`config.mk`:
```
export PLATFORM = asap7
export DESIGN_NAME = btn_conditioner
export DESIGN_NICKNAME = d
export VERILOG_FILES = /design/src/rtl/btn_conditioner.sv
export SDC_FILE = /design/constraint.sdc
export NUM_CORES = 1
export LEC_CHECK = 0
export BUFFER_PORTS_ARGS = -buffer_cell BUFx2_ASAP7_75t_R
export CELL_PAD_IN_SITES_DETAIL_PLACEMENT = 1
export CELL_PAD_IN_SITES_GLOBAL_PLACEMENT = 2
export CORE_MARGIN = 1
export CORE_UTILIZATION = 30
export CORNER = WC
export CTS_CLUSTER_DIAMETER = 50
export DETAILED_ROUTE_END_ITERATION = 8
export GPL_TIMING_DRIVEN = 0
export MAX_ROUTING_LAYER = M5
export PLACE_DENSITY_LB_ADDON = 0.1
export RECOVER_POWER = 100
export SYNTH_ARGS = -nofsm -noshare
export SYNTH_HDL_FRONTEND = slang
export SYNTH_SLANG_ARGS = --single-unit
```
`constraint.sdc`:
```
# times in ps, capacitances in fF
create_clock -name i_clk -period 640 [get_ports i_clk]
set_clock_uncertainty 5 [all_clocks]
set_input_delay 128 -clock i_clk [delete_from_list [all_inputs] [get_ports i_clk]]
set_output_delay 128 -clock i_clk [all_outputs]
set_load 1 [all_outputs]
```
`src/rtl/btn_conditioner.sv`:
```
// btn_conditioner: per-button 2-flop synchronizer, counter-based debounce FSM,
// debounced level and single-cycle press/release pulses.
// Optional feature macro BTN_AUTOREPEAT_EN: extra press pulses while a button
// is held (first after RPT_DELAY cycles, then every RPT_PERIOD cycles).
module btn_conditioner #(
    parameter int unsigned N_BTN      = 2,
    parameter int unsigned DB_CYCLES  = 1_000_000
`ifdef BTN_AUTOREPEAT_EN
    ,
    parameter int unsigned RPT_DELAY  = 50_000_000,
    parameter int unsigned RPT_PERIOD = 10_000_000
`endif
) (
    input  logic             i_clk,
    input  logic             i_rst_n,
    input  logic [N_BTN-1:0] i_btn,
    output logic [N_BTN-1:0] o_level,
    output logic [N_BTN-1:0] o_press,
    output logic [N_BTN-1:0] o_release
);

    // Counter width covers the largest terminal count in this build.
`ifdef BTN_AUTOREPEAT_EN
    localparam int unsigned MAX_CYC = (RPT_DELAY > DB_CYCLES) ? RPT_DELAY : DB_CYCLES;
`else
    localparam int unsigned MAX_CYC = DB_CYCLES;
`endif
    localparam int unsigned CNT_W = (MAX_CYC > 1) ? $clog2(MAX_CYC) : 1;

    localparam logic [CNT_W-1:0] DB_LAST    = CNT_W'(DB_CYCLES - 1);
`ifdef BTN_AUTOREPEAT_EN
    localparam logic [CNT_W-1:0] RPT_LAST   = CNT_W'(RPT_DELAY - 1);
    // Reloading here puts the next terminal compare RPT_PERIOD cycles away.
    localparam logic [CNT_W-1:0] RPT_RELOAD = CNT_W'(RPT_DELAY - RPT_PERIOD);
`endif

    typedef enum logic [1:0] {
        IDLE    = 2'd0,
        ARM_P   = 2'd1,
        PRESSED = 2'd2,
        ARM_R   = 2'd3
    } state_t;

    logic [N_BTN-1:0] sync1_q;
    logic [N_BTN-1:0] sync_q;

    // Two-flop synchronizer; the debounce FSMs only ever see sync_q.
    always_ff @(posedge i_clk or negedge i_rst_n) begin
        if (!i_rst_n) begin
            sync1_q <= '0;
            sync_q  <= '0;
        end else begin
            sync1_q <= i_btn;
            sync_q  <= sync1_q;
        end
    end

    for (genvar g = 0; g < int'(N_BTN); g++) begin : g_btn
        state_t           state_q;
        state_t           state_d;
        logic [CNT_W-1:0] cnt_q;
        logic [CNT_W-1:0] cnt_d;
        logic             press_d;
        logic             release_d;
        logic             level_d;
        logic             press_q;
        logic             release_q;
        logic             level_q;
`ifdef BTN_AUTOREPEAT_EN
        logic [CNT_W-1:0] rpt_q;
        logic [CNT_W-1:0] rpt_d;
`endif

        // State and counter registers.
        always_ff @(posedge i_clk or negedge i_rst_n) begin
            if (!i_rst_n) begin
                state_q <= IDLE;
                cnt_q   <= '0;
`ifdef BTN_AUTOREPEAT_EN
                rpt_q   <= '0;
`endif
            end else begin
                state_q <= state_d;
                cnt_q   <= cnt_d;
`ifdef BTN_AUTOREPEAT_EN
                rpt_q   <= rpt_d;
`endif
            end
        end

        // Debounce next-state, counter updates and pulse requests.
        always_comb begin
            state_d   = state_q;
            cnt_d     = cnt_q;
            press_d   = 1'b0;
            release_d = 1'b0;
`ifdef BTN_AUTOREPEAT_EN
            rpt_d     = rpt_q;
`endif
            case (state_q)
                IDLE: begin
                    if (sync_q[g]) begin
                        state_d = ARM_P;
                        cnt_d   = '0;
                    end
                end
                ARM_P: begin
                    if (!sync_q[g]) begin
                        state_d = IDLE;
                    end else if (cnt_q == DB_LAST) begin
                        state_d = PRESSED;
                        press_d = 1'b1;
`ifdef BTN_AUTOREPEAT_EN
                        rpt_d   = '0;
`endif
                    end else begin
                        cnt_d = cnt_q + CNT_W'(1);
                    end
                end
                PRESSED: begin
                    if (!sync_q[g]) begin
                        state_d = ARM_R;
                        cnt_d   = '0;
                    end
`ifdef BTN_AUTOREPEAT_EN
                    // Repeat timer advances only while the press is stable.
                    else if (rpt_q == RPT_LAST) begin
                        press_d = 1'b1;
                        rpt_d   = RPT_RELOAD;
                    end else begin
                        rpt_d = rpt_q + CNT_W'(1);
                    end
`endif
                end
                ARM_R: begin
                    if (sync_q[g]) begin
                        state_d = PRESSED;
                    end else if (cnt_q == DB_LAST) begin
                        state_d   = IDLE;
                        release_d = 1'b1;
                    end else begin
                        cnt_d = cnt_q + CNT_W'(1);
                    end
                end
                default: begin
                    state_d = IDLE;
                    cnt_d   = '0;
                end
            endcase
            level_d = (state_d == PRESSED) || (state_d == ARM_R);
        end

        // Registered outputs.
        always_ff @(posedge i_clk or negedge i_rst_n) begin
            if (!i_rst_n) begin
                press_q   <= 1'b0;
                release_q <= 1'b0;
                level_q   <= 1'b0;
            end else begin
                press_q   <= press_d;
                release_q <= release_d;
                level_q   <= level_d;
            end
        end

        assign o_press[g]   = press_q;
        assign o_release[g] = release_q;
        assign o_level[g]   = level_q;
    end

endmodule
```
`asap7_excerpts/config.mk`:
```
# Excerpt of asap7/config.mk
# A value set with ?= is a default, which the design's own settings replace.
export DONT_USE_CELLS          = *x1p*_ASAP7* *xp*_ASAP7*
export DONT_USE_CELLS          += SDF* ICG*
export IO_PLACER_H             ?= M4
export IO_PLACER_V             ?= M5
export PLACE_DENSITY ?= 0.60
export MIN_ROUTING_LAYER       ?= M2
export MIN_CLK_ROUTING_LAYER   ?= M4
export MAX_ROUTING_LAYER       ?= M7
```
`asap7_excerpts/tech.lef`:
```
# Excerpt of asap7/lef/asap7_tech_1x_201209.lef
LAYER M2
  TYPE ROUTING ;
  DIRECTION HORIZONTAL ;
  WIDTH 0.018 ;
  PITCH 0.045 0.036 ;
END M2
LAYER M3
  TYPE ROUTING ;
  DIRECTION VERTICAL ;
  PITCH 0.036 ;
  WIDTH 0.018 ;
END M3
LAYER M4
  TYPE ROUTING ;
  DIRECTION HORIZONTAL ;
  PITCH 0.048 ;
  WIDTH 0.024 ;
END M4
LAYER M5
  TYPE ROUTING ;
  DIRECTION VERTICAL ;
  PITCH 0.048 ;
  WIDTH 0.024 ;
END M5
LAYER M6
  TYPE ROUTING ;
  DIRECTION HORIZONTAL ;
  PITCH 0.064 ;
  WIDTH 0.032 ;
END M6
LAYER M7
  TYPE ROUTING ;
  DIRECTION VERTICAL ;
  PITCH 0.064 ;
  WIDTH 0.032 ;
  TYPE ROUTING ;
  DIRECTION VERTICAL ;
END M7
# Excerpt of asap7/lef/asap7sc7p5t_28_R_1x_220121a.lef
SITE asap7sc7p5t
  CLASS CORE ;
  SIZE 0.054 BY 0.270 ;
END asap7sc7p5t
```
`asap7_excerpts/setRC.tcl`:
```
# Excerpt of asap7/setRC.tcl
# Resistance in kohm and capacitance in fF, per um of wire. Final timing uses extracted values instead.
set_layer_rc -layer M2 -resistance 4.62311E-02 -capacitance 1.84542E-01
set_layer_rc -layer M3 -resistance 3.63251E-02 -capacitance 1.53955E-01
set_layer_rc -layer M4 -resistance 2.03083E-02 -capacitance 1.89434E-01
set_layer_rc -layer M5 -resistance 1.93005E-02 -capacitance 1.71593E-01
set_layer_rc -layer M6 -resistance 1.18619E-02 -capacitance 1.76146E-01
set_layer_rc -layer M7 -resistance 1.25311E-02 -capacitance 1.47030E-01
set_wire_rc -signal -resistance 3.23151E-02 -capacitance 1.73323E-01
set_wire_rc -clock -resistance 5.13971E-02 -capacitance 1.44549E-01
```
`asap7_excerpts/cells.lib`:
```
/* An excerpt, not the whole library; the values are those that the flow read. It holds, for a
   selection of cell families, the type with the most instances after synthesis (run 1). It also
   covers part of the worst setup path after layout (run 1). Some of that path's arcs have their
   delay table, in full. Further tables are examples, with their first few index points only. Units
   and nominal conditions, the same in each file, are given once. Other cells, attributes and tables
   are omitted. */
/* asap7/lib/NLDM/asap7sc7p5t_AO_RVT_SS_nldm_211120.lib.gz */
library (asap7sc7p5t_AO_RVT_SS_nldm_211120) {
  delay_model : table_lookup;
  capacitive_load_unit (1,ff);
  leakage_power_unit : "1pW";
  time_unit : "1ps";
  voltage_unit : "1V";
  nom_temperature : 100;
  nom_voltage : 0.63;
  operating_conditions (PVT_0P63V_100C) {
    process : 1;
    temperature : 100;
    voltage : 0.63;
  }
  cell (AO21x1_ASAP7_75t_R) {
    area : 0.08748;
    leakage_power () {
      value : 1595.57;
    }
    pin (Y) {
      direction : output;
      function : "(A1 * A2) + (B)";
      max_capacitance : 46.08;
    }
    pin (A1) {
      direction : input;
      capacitance : 0.514506;
    }
    pin (A2) {
      direction : input;
      capacitance : 0.528252;
    }
    pin (B) {
      direction : input;
      capacitance : 0.529141;
    }
  }
}
/* asap7/lib/NLDM/asap7sc7p5t_INVBUF_RVT_SS_nldm_220122.lib.gz */
library (asap7sc7p5t_INVBUF_RVT_SS_nldm_211120) {
  cell (INVx1_ASAP7_75t_R) {
    area : 0.04374;
    leakage_power () {
      value : 707.158;
    }
    pin (Y) {
      direction : output;
      function : "!A";
      max_capacitance : 46.08;
    }
    pin (A) {
      direction : input;
      capacitance : 0.578766;
    }
  }
}
/* asap7/lib/NLDM/asap7sc7p5t_SEQ_RVT_SS_nldm_220123.lib */
library (asap7sc7p5t_SEQ_RVT_SS_nldm_220123) {
  power_lut_template (passive_power_template_7x1) {
    variable_1 : input_transition_time;
  }
  cell (DFFASRHQNx1_ASAP7_75t_R) {
    area : 0.37908;
    leakage_power () {
      value : 4004.39;
    }
    pin (QN) {
      direction : output;
      function : "IQN";
      max_capacitance : 46.08;
    }
    pin (CLK) {
      direction : input;
      capacitance : 0.433982;
      internal_power () {
        when : "(!D * !RESETN * !SETN * !QN)";
        rise_power (passive_power_template_7x1) {
          index_1 ("5, 10");
          values ( \
            "0.212268, 0.210696" \
          );
        }
      }
    }
    pin (D) {
      direction : input;
      capacitance : 0.527811;
    }
    pin (RESETN) {
      direction : input;
      capacitance : 0.704025;
    }
    pin (SETN) {
      direction : input;
      capacitance : 1.02641;
    }
    ff (IQN,IQNN) {
      clear : "!SETN";
      clocked_on : "CLK";
      next_state : "!D";
      preset : "!RESETN";
    }
  }
}
/* asap7/lib/NLDM/asap7sc7p5t_SIMPLE_RVT_SS_nldm_211120.lib.gz */
library (asap7sc7p5t_SIMPLE_RVT_SS_nldm_211120) {
  lu_table_template (delay_template_7x7_x1) {
    variable_1 : input_net_transition;
    variable_2 : total_output_net_capacitance;
  }
  cell (NAND2x1_ASAP7_75t_R) {
    area : 0.08748;
    leakage_power () {
      value : 1019.9;
    }
    pin (Y) {
      direction : output;
      function : "(!A) + (!B)";
      max_capacitance : 46.08;
      timing () {
        related_pin : "B";
        timing_sense : negative_unate;
        timing_type : combinational;
        cell_rise (delay_template_7x7_x1) {
          index_1 ("5, 10, 20, 40, 80, 160, 320");
          index_2 ("0.72, 1.44, 2.88, 5.76, 11.52, 23.04, 46.08");
          values ( \
            "12.3744, 17.2705, 26.6898, 45.2205, 82.0822, 155.694, 302.851", \
            "13.9611, 18.9133, 28.3629, 46.9443, 83.8282, 157.491, 304.64", \
            "17.548, 22.3197, 31.8669, 50.5575, 87.4359, 161.049, 308.168", \
            "23.1055, 29.3877, 39.2225, 57.8283, 94.6082, 168.332, 315.63", \
            "30.7731, 39.3122, 52.6255, 72.7843, 109.539, 182.741, 330.503", \
            "41.2719, 53.0757, 71.5333, 99.1841, 140.36, 213.306, 360.3", \
            "56.4957, 71.9807, 96.7436, 134.789, 192.036, 275.345, 422.132" \
          );
        }
      }
    }
    pin (A) {
      direction : input;
      capacitance : 0.924899;
    }
    pin (B) {
      direction : input;
      capacitance : 0.924444;
    }
  }
  cell (OR3x1_ASAP7_75t_R) {
    area : 0.08748;
    pin (Y) {
      direction : output;
      function : "(A) + (B) + (C)";
      max_capacitance : 46.08;
      timing () {
        related_pin : "A";
        timing_sense : positive_unate;
        timing_type : combinational;
        cell_fall (delay_template_7x7_x1) {
          index_1 ("5, 10, 20, 40, 80, 160, 320");
          index_2 ("0.72, 1.44, 2.88, 5.76, 11.52, 23.04, 46.08");
          values ( \
            "40.2782, 45.7847, 54.8203, 70.3233, 98.9317, 154.837, 266.233", \
            "41.0128, 46.5391, 55.5728, 71.062, 99.6926, 155.596, 266.997", \
            "43.2267, 48.7517, 57.772, 73.2835, 101.901, 157.831, 269.216", \
            "48.7704, 54.2611, 63.2867, 78.7947, 107.433, 163.352, 274.741", \
            "58.1873, 64.1409, 73.3708, 89.0467, 117.685, 173.83, 285.179", \
            "71.2779, 77.2032, 86.6937, 102.781, 132.016, 187.896, 299.295", \
            "89.822, 96.1613, 106.068, 122.492, 151.865, 208.502, 320.693" \
          );
        }
      }
    }
    pin (A) {
      direction : input;
      capacitance : 0.549179;
    }
    pin (B) {
      direction : input;
      capacitance : 0.510903;
    }
    pin (C) {
      direction : input;
      capacitance : 0.511424;
    }
  }
}
```
The excerpt's cells in the synthesized netlist (run 1) --
Cells by type:
- DFFASRHQNx1 | number 52, area of all instances 19.712 um^2
- INVx1 | number 40, area of all instances 1.750 um^2
- AO21x1 | number 17, area of all instances 1.487 um^2
- NAND2x1 | number 17, area of all instances 1.487 um^2
- OR3x1 | number 16, area of all instances 1.400 um^2
- other types (29) | number 157, area of all instances 16.694 um^2
- all cells | number 299, area of all instances 42.530 um^2

Cell delays on the worst setup path of the routed design (run 1) --
With extracted wires. A load is pins plus wire; the timer also models wire resistance, so a delay can differ from the table's value at that load.
Start of the path: kind register -> register, launch clock arrival 87.6 ps
Arc by arc:
- DFFASRHQNx1 | timing arc CLK to QN, edge in and out rise to fall, wire delay to the input 0.0 ps, input slew 44.5 ps, load 4.39 fF, arc delay 128.1 ps, arrival at the output 215.7 ps
- OR3x1 | timing arc A to Y, edge in and out fall to fall, wire delay to the input 0.3 ps, input slew 77.5 ps, load 0.59 fF, arc delay 56.6 ps, arrival at the output 272.6 ps
- BUFx2 | timing arc A to Y, edge in and out fall to fall, wire delay to the input 0.0 ps, input slew 19.0 ps, load 8.51 fF, arc delay 51.5 ps, arrival at the output 324.1 ps
- NOR3x1 | timing arc B to Y, edge in and out fall to rise, wire delay to the input 1.5 ps, input slew 52.1 ps, load 1.66 fF, arc delay 33.1 ps, arrival at the output 358.7 ps
- AO31x2 | timing arc A2 to Y, edge in and out rise to rise, wire delay to the input 0.1 ps, input slew 47.1 ps, load 5.98 fF, arc delay 56.4 ps, arrival at the output 415.2 ps
- INVx1 | timing arc A to Y, edge in and out rise to fall, wire delay to the input 1.4 ps, input slew 52.6 ps, load 3.92 fF, arc delay 40.9 ps, arrival at the output 457.6 ps
- NAND2x1 | timing arc B to Y, edge in and out fall to rise, wire delay to the input 0.4 ps, input slew 51.0 ps, load 1.00 fF, arc delay 27.9 ps, arrival at the output 485.9 ps
- BUFx2 | timing arc A to Y, edge in and out rise to rise, wire delay to the input 0.1 ps, input slew 30.9 ps, load 7.32 fF, arc delay 53.0 ps, arrival at the output 538.9 ps
- OA211x2 | timing arc C to Y, edge in and out rise to rise, wire delay to the input 1.6 ps, input slew 59.8 ps, load 0.56 fF, arc delay 46.2 ps, arrival at the output 586.7 ps
- BUFx2 | timing arc A to Y, edge in and out rise to rise, wire delay to the input 0.0 ps, input slew 17.3 ps, load 0.60 fF, arc delay 25.8 ps, arrival at the output 612.6 ps
End of the path: arrival time 612.6 ps, data required time 694.9 ps, setup slack 82.3 ps

==> results of run 1 <==
## through the flow
step	instances	hold slack, ps	worst slack, ps
6_report	454	28.4	82.3
3_3_place_gp	445	62.6	109
3_5_place_dp	446	63.4	107
2_1_floorplan	350	62.2	158
4_1_cts	454	23.5	97.4
5_1_grt	454	20.2	57.0
## sequential cells by signal, summed over array words and instances (netlist names)
signal	cells
g_btn.cnt_q	40
g_btn.level_q	2
g_btn.press_q	2
g_btn.release_q	2
g_btn.state_q	2
sync1_q	2
sync_q	2
## power breakdown
part / internal, mW / total (mW) / switching (mW) / leakage (nW)
Combinational: 0.00357 / 0.0123 / 0.00838 / 356
Clock: 0.0198 / 0.0446 / 0.0248 / 15.9
Sequential: 0.0453 / 0.0473 / 0.00182 / 98.8
Total: 0.0688 / 0.104 / 0.0350 / 471
## path summary, 6_finish.rpt
path	from	end	slack, ps	cells after the start
hold / removal	i_btn[1]	sync1_q[1]$_DFF_PN0_	28	1
max in group asynchronous	i_rst_n	g_btn[1].cnt_q[11]$_DFFE_PN0P_	391	2
setup reg to reg	g_btn[1].cnt_q[1]$_DFFE_PN0P_	g_btn[1].cnt_q[11]$_DFFE_PN0P_	82	9
hold reg to reg	sync1_q[1]$_DFF_PN0_	sync_q[1]$_DFF_PN0_	62	1
setup / recovery	g_btn[1].cnt_q[1]$_DFFE_PN0P_	g_btn[1].cnt_q[11]$_DFFE_PN0P_	82	9
min in group asynchronous	i_rst_n	g_btn[0].cnt_q[18]$_DFFE_PN0P_	54	1
## placed cells by master, fill, tap and decap left out, types with 6 or more instances in the layout
cell          n
TIEHIx1      52
OR4x1        13
AND2x2        8
BUFx2        31
NAND2x1      17
DFFASRHQNx1  52
AO21x1       17
AND4x1        8
AOI21x1       7
INVx1        41
OAI22x1       7
OAI21x1       6
OA21x2       15
NOR2x1       15
AND3x1       15
OR3x1        16
## area by class of cell
class	count	area share, %
tie	52	4.67
clock buffer	7	1.77
clock inverter	1	0.150
multi-input combinational	183	39.3
buffer	22	3.32
tap	86	5.15
inverter	41	3.68
sequential	52	40.5
timing repair buffer	10	1.50
## worst register-to-register path: stages, from the launching register on
cell and delay [ps]:
DFFASRHQNx1 128, OR3x1 57, BUFx2 52, NOR3x1 35
AO31x2 57, INVx1 42, NAND2x1 28, BUFx2 53
OA211x2 48, BUFx2 26
## kinds of logic (layout without fill, tap and decap cells)
| kind of cell | after synthesis | after routing | share of synthesized area (%) |
|---|---|---|---|
| compound gates | 63 | 63 | 16.9 |
| xor+xnor | 5 | 5 | 1.92 |
| buf+inv | 63 | 81 | 8.54 |
| flops | 52 | 52 | 46.3 |
| other cells | 1 | 52 | 0.103 |
| simple gates | 115 | 115 | 26.2 |
## per-layer routing
metal,up-vias,wire (um),share of wire [%],global-route usage (%)
M2,1713,430,49,14.4
M1,1111,-,-,-
M5,0,17,1.9,1.46
M4,17,30,3.4,1.62
M6,0,0,0,-
M3,77,395,45,11.1
M7,-,0,0,-
==> flow_summary.toml, run 1 <==
[flow_run]
max_cap_violations = 0

[floorplan]
start_util_pct = 30.8
die_area_sq_um = 193
core.rowCount = 43
die_h_um = 13.9
core-area_sq_um = 138
die_w_um = 13.9
design.portCount = 10

[clocking]
cts_made_buffers = 5
cts.repair.resized = 0
cts_hold_buf = 0
cts_root_buffer = "BUFx4"
cts.sinks = 52
cts.clk_slew.worst_paths_ps = 44
ctsHtreeMaxLevel = 2
cts_setup_buffers = 0
cts_tree = "done"
clock_latency_ps = 88
clockBufferDepth = 2

[synthesis]
yosys_warnings = 1
syn_area_per_cell_sq_um = 0.142
netlist_area_sq_um = 42.5
synth_top_area_cell = "DFFASRHQNx1"
synth.most_common_cell = "DFFASRHQNx1"
synth_area_leaders = "DFFASRHQNx1 46%, INVx1 4.1%, OA21x2 3.6%"
ys.flop_type = "DFFASRHQNx1"
synth_cell_type_count = 34
synthCells = 299
synthArstFlopShare_pct = 100
ys_seq_area_share_pct = 46.3
synth_common_cells = "52 x DFFASRHQNx1, 40 x INVx1, 17 x AO21x1, 17 x NAND2x1, 16 x OR3x1"
synth.ff_latch_count = 52
yosysTopAreaCellShare_pct = 46.3

[sta]
fin_crit_sh_pct = 87.1
grt_setup_unrepaired = "no"
finalSetupViolCount = 0
relSlewSlack_pct = 39.4
drv_slew = 0
finalHoldViolations = 0
period_needed_ps = 558
max_slew.worst_pin.slew_ps = 194
fin_setup_tns_ps = 0
fmax_ghz = 1.79

[cells_and_area]
multiInputGateArea_sq_um = 19.1
syn2layout_area_growth_pct = 14.5
final_area_sq_um = 48.7
nNetsFinal = 371
layout-drive-gt1-share_pct = 22.8
fillers = 811
diodes = 0
postLayoutCoreUtil_pct = 35.3
seq_area_sq_um = 19.7

[critical_path]
criticalPathCategory = "register to register"
arrival_ps = 613
start_kind = "register"
end_kind = "register"
worstPathCellList = "OR3x1 -> BUFx2 -> NOR3x1 -> AO31x2 -> INVx1 -> NAND2x1 -> BUFx2 -> OA211x2 -> BUFx2"
crit_family = "buffers and inverters"
cp.required_ps = 695
critPathBufInv = 4
worst-path-max-fanout = 10
cp_common_cell = "BUFx2"
cpPeakStageDelay_ps = 128
cpMaxStageDelayCell = "DFFASRHQNx1"

[min_path]
hold_class = "input port to register"

[detailed_routing]
wl_per_cell_um = 1.92
num_vias = 2918
drcViolationCount = 0
drt_wl_total_um = 873
drt_first_pass_iters = 3
drt_iter0_markers = 85
ant_nets = 0
via_per_inst = 6.43

[pwr]
leakage_nw = 471
power_uw = 104
vdd_drop_max_uv = 907
power_density_nw_per_um2 = 2140

[placed_design]
place_area_sq_um = 48.3
gp_congestion = 0.562
place_hpwl_um = 638
port_buffers = 9

[global_route]
grt_pass1_vias = 2793
grt_pass1_wl_mm = 1.44
grt_remaining_overflow = 0
grt.total_usage_pct = 7.61
grt_max_degree = 28

[outcome]
status = "completed"
No activity file was read; power rests on OpenSTA's default activity.
==> inputs of run 2 (changes only) <==
--- a/config.mk
+++ b/config.mk
@@ -9,7 +9,7 @@
 export CELL_PAD_IN_SITES_DETAIL_PLACEMENT = 1
 export CELL_PAD_IN_SITES_GLOBAL_PLACEMENT = 2
 export CORE_MARGIN = 1
-export CORE_UTILIZATION = 30
+export CORE_UTILIZATION = 43
 export CORNER = WC
 export CTS_CLUSTER_DIAMETER = 50
 export DETAILED_ROUTE_END_ITERATION = 8
==> flow_summary.toml, run 2 (synthesis results as in run 1) <==
[sta]
fin_setup_tns_ps = 0
relSlewSlack_pct = 37.2
whs_ps = 20.0
fin_crit_sh_pct = 87.9
timing.final.ws_setup_ps = 77.5
grt_setup_unrepaired = "no"
finalSetupViolCount = 0
drv_slew = 0
fmax_ghz = 1.78
finalHoldViolations = 0
max_slew.worst_pin.slew_ps = 201
period_needed_ps = 563

[cells_and_area]
largest_reg_flops = 40
final_cell_count_no_fill = 440
syn2layout_area_growth_pct = 13.1
diodes = 0
regMostFlops = "g_btn.cnt_q"
nNetsFinal = 371
final_cell_mix = "52 x DFFASRHQNx1, 52 x TIEHIx1, 41 x INVx1"
fillers = 659
layout-drive-gt1-share_pct = 22.8

[clocking]
cts.sinks = 52
cts.repair.resized = 0
cts_hold_buf = 0
cts_setup_buffers = 0
cts.clk_slew.worst_paths_ps = 75
clockBufferDepth = 2
ctsHtreeMaxLevel = 2
clock_latency_ps = 88
cts_made_buffers = 5
cts_root_buffer = "BUFx2"
cts_tree = "done"

[placed_design]
place_inst = 432
port_buffers = 9
place_ws_ps = 112
place_hpwl_um = 604
gp_congestion = 0.544

[global_route]
grt_pass1_wl_mm = 1.34
grt_remaining_overflow = 0
grt.total_usage_pct = 9.48
grt_pass1_vias = 2894
grt_max_degree = 31

[floorplan]
start_util_pct = 44.3
die_area_sq_um = 143
die_w_um = 11.9
core.rowCount = 36
design.portCount = 10
die_h_um = 11.9
core-area_sq_um = 96.1

[critical_path]
criticalPathCategory = "register to register"
cp.required_ps = 700
start_kind = "register"
end_kind = "register"
worst-path-max-fanout = 10
arrival_ps = 622
ff2ff_setup_slack_ps = 77

[detailed_routing]
ant_nets = 0
wl_m2_um = 306
drcViolationCount = 0
via_per_inst = 6.61
m4_length_um = 26
drt_iter0_markers = 66
highest_layer = "M5"
wl_per_cell_um = 1.83
drt_first_pass_iters = 3
drt_wl_total_um = 807
wl_m3_um = 457
num_vias = 2907

[pwr]
power_density_nw_per_um2 = 2020
clock_power_share_pct = 38.7
p_comb_share_pct = 12.6
p_int_uw = 61.7
leakage_nw = 467
p_seq_share_pct = 48.6
p_switching_uw = 34.9
vdd_drop_max_uv = 673
power.share.switching_pct = 36.0

[min_path]
hold_class = "input port to register"

[flow_run]
max_cap_violations = 0

[outcome]
status = "completed"
[run 2: power groups by stage]
stage | Clock, mW | Combinational, mW | Sequential [mW]
2_1_floorplan | 0 | 0.00947 | 0.0485
6_report | 0.0376 | 0.0123 | 0.0472
3_3_place_gp | 0 | 0.0123 | 0.0487
4_1_cts | 0.0383 | 0.0129 | 0.0473
3_5_place_dp | 0 | 0.0129 | 0.0488
5_1_grt | 0.0403 | 0.0131 | 0.0475
[run 2: layer usage]
| layer | vias to the layer above | GRT usage [%] |
|---|---|---|
| M1 | 1112 | - |
| M7 | - | - |
| M5 | 0 | 1.67 |
| M4 | 15 | 1.15 |
| M3 | 76 | 17.2 |
| M2 | 1704 | 14.9 |
| M6 | 0 | - |
[run 2: stage by stage]
stage / area (sq um) / utilization (%) / power (mW)
after global placement: 47.5 / 49.5 / 0.0610
final: 48.1 / 50.1 / 0.0971
after floorplan: 44.8 / - / 0.0580
after CTS: 48.6 / 50.6 / 0.0985
after detailed placement: 47.9 / 49.8 / 0.0617
after global routing: 48.1 / 50.1 / 0.101
[run 2: cell type report]
| type | instances | area (sq um) | share of cell area, % |
|---|---|---|---|
| Multi-Input combinational cell | 183 | 19.1 | 39.8 |
| Timing Repair Buffer | 10 | 0.729 | 1.52 |
| Sequential cell | 52 | 19.7 | 41.0 |
| Clock inverter | 2 | 0.160 | 0.333 |
| Inverter | 41 | 1.79 | 3.73 |
| Tie cell | 52 | 2.27 | 4.73 |
| Tap cell | 72 | 2.10 | 4.36 |
| Clock buffer | 6 | 0.569 | 1.18 |
| Buffer | 22 | 1.62 | 3.36 |
[run 2: final timing paths]
path | cells after the start | startpoint | endpoint
max in group asynchronous | 2 | i_rst_n | g_btn[0].cnt_q[6]$_DFFE_PN0P_
max | 9 | g_btn[1].cnt_q[1]$_DFFE_PN0P_ | g_btn[1].cnt_q[12]$_DFFE_PN0P_
min | 1 | i_btn[1] | sync1_q[1]$_DFF_PN0_
min reg2reg | 1 | sync1_q[0]$_DFF_PN0_ | sync_q[0]$_DFF_PN0_
max reg2reg | 9 | g_btn[1].cnt_q[1]$_DFFE_PN0P_ | g_btn[1].cnt_q[12]$_DFFE_PN0P_
min in group asynchronous | 1 | i_rst_n | g_btn[0].cnt_q[17]$_DFFE_PN0P_
[run 2: worst max-delay path, stage by stage (launching register included)]
cell         delay [ps]
DFFASRHQNx1         135
OR3x1                56
BUFx2                51
NOR3x1               36
AO31x2               57
INVx1                41
NAND2x1              28
BUFx2                53
OA211x2              46
BUFx2                27
==> inputs of run 3 (changes only) <==
--- a/config.mk
+++ b/config.mk
@@ -5,11 +5,12 @@
 export SDC_FILE = /design/constraint.sdc
 export NUM_CORES = 1
 export LEC_CHECK = 0
+export ABC_AREA = 1
 export BUFFER_PORTS_ARGS = -buffer_cell BUFx2_ASAP7_75t_R
 export CELL_PAD_IN_SITES_DETAIL_PLACEMENT = 1
 export CELL_PAD_IN_SITES_GLOBAL_PLACEMENT = 2
 export CORE_MARGIN = 1
-export CORE_UTILIZATION = 43
+export CORE_UTILIZATION = 42
 export CORNER = WC
 export CTS_CLUSTER_DIAMETER = 50
 export DETAILED_ROUTE_END_ITERATION = 8
==> flow_summary.toml, run 3 <==
[outcome]
status = "completed"

[cells_and_area]
syn2layout_area_growth_pct = 10.1
nNetsFinal = 508
final_cell_mix = "75 x NAND2x1, 71 x NOR2x1, 52 x INVx1, 52 x DFFASRHQNx1, 52 x TIEHIx1"
layout_commonest_cell = "NAND2x1"
regMostFlops = "g_btn.cnt_q"
fillers = 913
largest_reg_flops = 40
layout-drive-gt1-share_pct = 17.4
final_cell_count_no_fill = 589
diodes = 0

[global_route]
grt_remaining_overflow = 0
grt_pass1_wl_mm = 1.78
grt_pass1_vias = 3687
grt.total_usage_pct = 10.1
grt_max_degree = 28

[synthesis]
synth_cell_type_count = 31
netlist_area_sq_um = 55.4
synthSimpleGateAreaFrac_pct = 35.9
synth_compound_area_share_pct = 17.8
yosys_warnings = 1
synth.ff_latch_count = 52
synth.most_common_cell = "NAND2x1"
synth_comb_area_leader = "simple AND/OR/NAND/NOR gates"
synthArstFlopShare_pct = 100
synthCells = 436
synth_common_cells = "72 x NAND2x1, 70 x NOR2x1, 52 x DFFASRHQNx1, 51 x INVx1, 45 x OAI21x1"
ys.flop_type = "DFFASRHQNx1"
synth_area_leaders = "DFFASRHQNx1 36%, NAND2x1 11%, NOR2x1 11%"
syn_area_per_cell_sq_um = 0.127
synth_top_area_cell = "DFFASRHQNx1"
synth_fa_ha_area_share_pct = 0
synthXorXnorAreaFrac_pct = 2.03
ys_seq_area_share_pct = 35.6
yosysTopAreaCellShare_pct = 35.6

[detailed_routing]
wl_per_cell_um = 1.80
drt_iter0_markers = 62
num_vias = 3607
drcViolationCount = 0
ant_nets = 0
drt_first_pass_iters = 3
via_per_inst = 6.12
drt_wl_total_mm = 1.06

[clocking]
clockBufferDepth = 2
cts_setup_buffers = 0
cts_hold_buf = 0
cts.sinks = 52
cts.clk_slew.worst_paths_ps = 50
clock_latency_ps = 91
cts_tree = "done"
cts_made_buffers = 5
cts_root_buffer = "BUFx4"
ctsHtreeMaxLevel = 2
cts.repair.resized = 0

[placed_design]
port_buffers = 9
place_hpwl_um = 825
place_inst = 581
gp_congestion = 0.514

[min_path]
hold_class = "input port to register"
hold_path.startpoint = "i_btn[1]"
hold_depth = 1
holdPathEnd = "sync1_q[1]$_DFF_PN0_"

[sta]
max_slew.worst_pin.slew_ps = 198
grt_setup_unrepaired = "no"
fin_setup_tns_ps = 0
finalHoldViolations = 0
drv_slew = 0
relSlewSlack_pct = 38.2
finalSetupViolCount = 0
period_needed_ps = 545
fin_crit_sh_pct = 85.1
fmax_ghz = 1.84

[pwr]
leakage_nw = 636
vdd_drop_max_uv = 943
power_density_nw_per_um2 = 1730

[critical_path]
r2r_end = "g_btn[0].cnt_q[9]$_DFFE_PN0P_"
arrival_ps = 599
criticalPathCategory = "register to register"
ff2ff_setup_slack_ps = 95
start_kind = "register"
cpPeakStageDelay_ps = 125
worst-path-max-fanout = 10
r2r-start = "g_btn[0].cnt_q[0]$_DFFE_PN0P_"
reg2regPathDepth = 9
cp.required_ps = 694
end_kind = "register"
worstPathCellList = "NOR2x1 -> AND3x1 -> BUFx3 -> INVx2 -> OAI21x1 -> BUFx2 -> BUFx2 -> NAND2x1 -> OAI21x1"
cpMaxStageDelayCell = "DFFASRHQNx1"

[floorplan]
die_w_um = 13.5
design.portCount = 10
core.rowCount = 42
die_area_sq_um = 182
core-area_sq_um = 130
start_util_pct = 42.7
die_h_um = 13.5

[flow_run]
max_cap_violations = 0
## run 3: changes by cell type after synthesis, sizes merged, moves of 10 or more
cell	change
NOR2	+59
AOI21	+16
OR4	-15
OR3	-13
INV	+15
NAND3	+10
NAND2	+58
OAI21	+39
AND2	+12
## run 3: critical path: cells and delay by family, from the launching register on
family / cells / cell delay [ps]
buffers and inverters: 4 / 209
and+or+nand+nor: 3 / 131
AOI/OAI and AO/OA: 2 / 34
DFF: 1 / 125
## run 3: worst max-delay path by stage
stage / startpoint / to / slack (ps) / depth (start not counted)
2_1_floorplan: g_btn[1].cnt_q[1]$_DFFE_PN0P_ / g_btn[1].cnt_q[18]$_DFFE_PN0P_ / 211 / 8
3_3_place_gp: g_btn[1].cnt_q[1]$_DFFE_PN0P_ / g_btn[1].cnt_q[18]$_DFFE_PN0P_ / 168 / 8
3_5_place_dp: g_btn[1].cnt_q[1]$_DFFE_PN0P_ / g_btn[1].cnt_q[18]$_DFFE_PN0P_ / 164 / 8
4_1_cts: g_btn[1].cnt_q[1]$_DFFE_PN0P_ / g_btn[1].cnt_q[10]$_DFFE_PN0P_ / 160 / 8
5_1_grt: g_btn[0].cnt_q[0]$_DFFE_PN0P_ / g_btn[0].cnt_q[13]$_DFFE_PN0P_ / 72 / 9
6_report: g_btn[0].cnt_q[0]$_DFFE_PN0P_ / g_btn[0].cnt_q[9]$_DFFE_PN0P_ / 95 / 9
## run 3: kinds of logic after synthesis
family,count (synthesis)
xor gates and xnor gates,7
other,1
AOI/OAI and AO/OA,88
DFF,52
and+or+nand+nor,211
buffers and inverters,77
## run 3: layer usage
layer	global-route usage, %	routed length (um)	up-vias
M1	-	-	1443
M2	15.5	409	2076
M3	18.2	598	74
M4	1.70	36	14
M5	1.78	18	0
M6	-	0	0
M7	-	0	-
## run 3: power breakdown
part / leakage, nW / total, mW / switching (mW) / internal (mW)
logic: 523 / 0.0157 / 0.0110 / 0.00419
registers: 98.7 / 0.0470 / 0.00165 / 0.0452
clock network: 14.3 / 0.0428 / 0.0288 / 0.0140
total: 636 / 0.105 / 0.0415 / 0.0634
## run 3: through the flow
stage	power, mW	cell area [sq um]	utilization (%)	setup WS (ps)	hold WS (ps)
floorplan	0.0616	57.6	-	211	62.2
global placement	0.0650	60.8	46.8	168	62.2
detailed placement	0.0658	61.1	47.1	164	64.7
CTS	0.109	61.9	47.7	160	20.1
global route	0.111	61.0	47.0	71.7	15.4
finish	0.105	61.0	47.0	95.3	24.1
## run 3: final cells by class
class	instances	area, sq um	area share (%)
multi-input cells	306	30.6	50.2
flip-flops and latches	52	19.7	32.3
inverters	56	2.54	4.16
well taps	84	2.45	4.01
tie cells	52	2.27	3.73
plain buffers	21	1.84	3.01
repair buffers	10	0.729	1.19
clock buffers	5	0.510	0.836
clock inverters	3	0.335	0.549
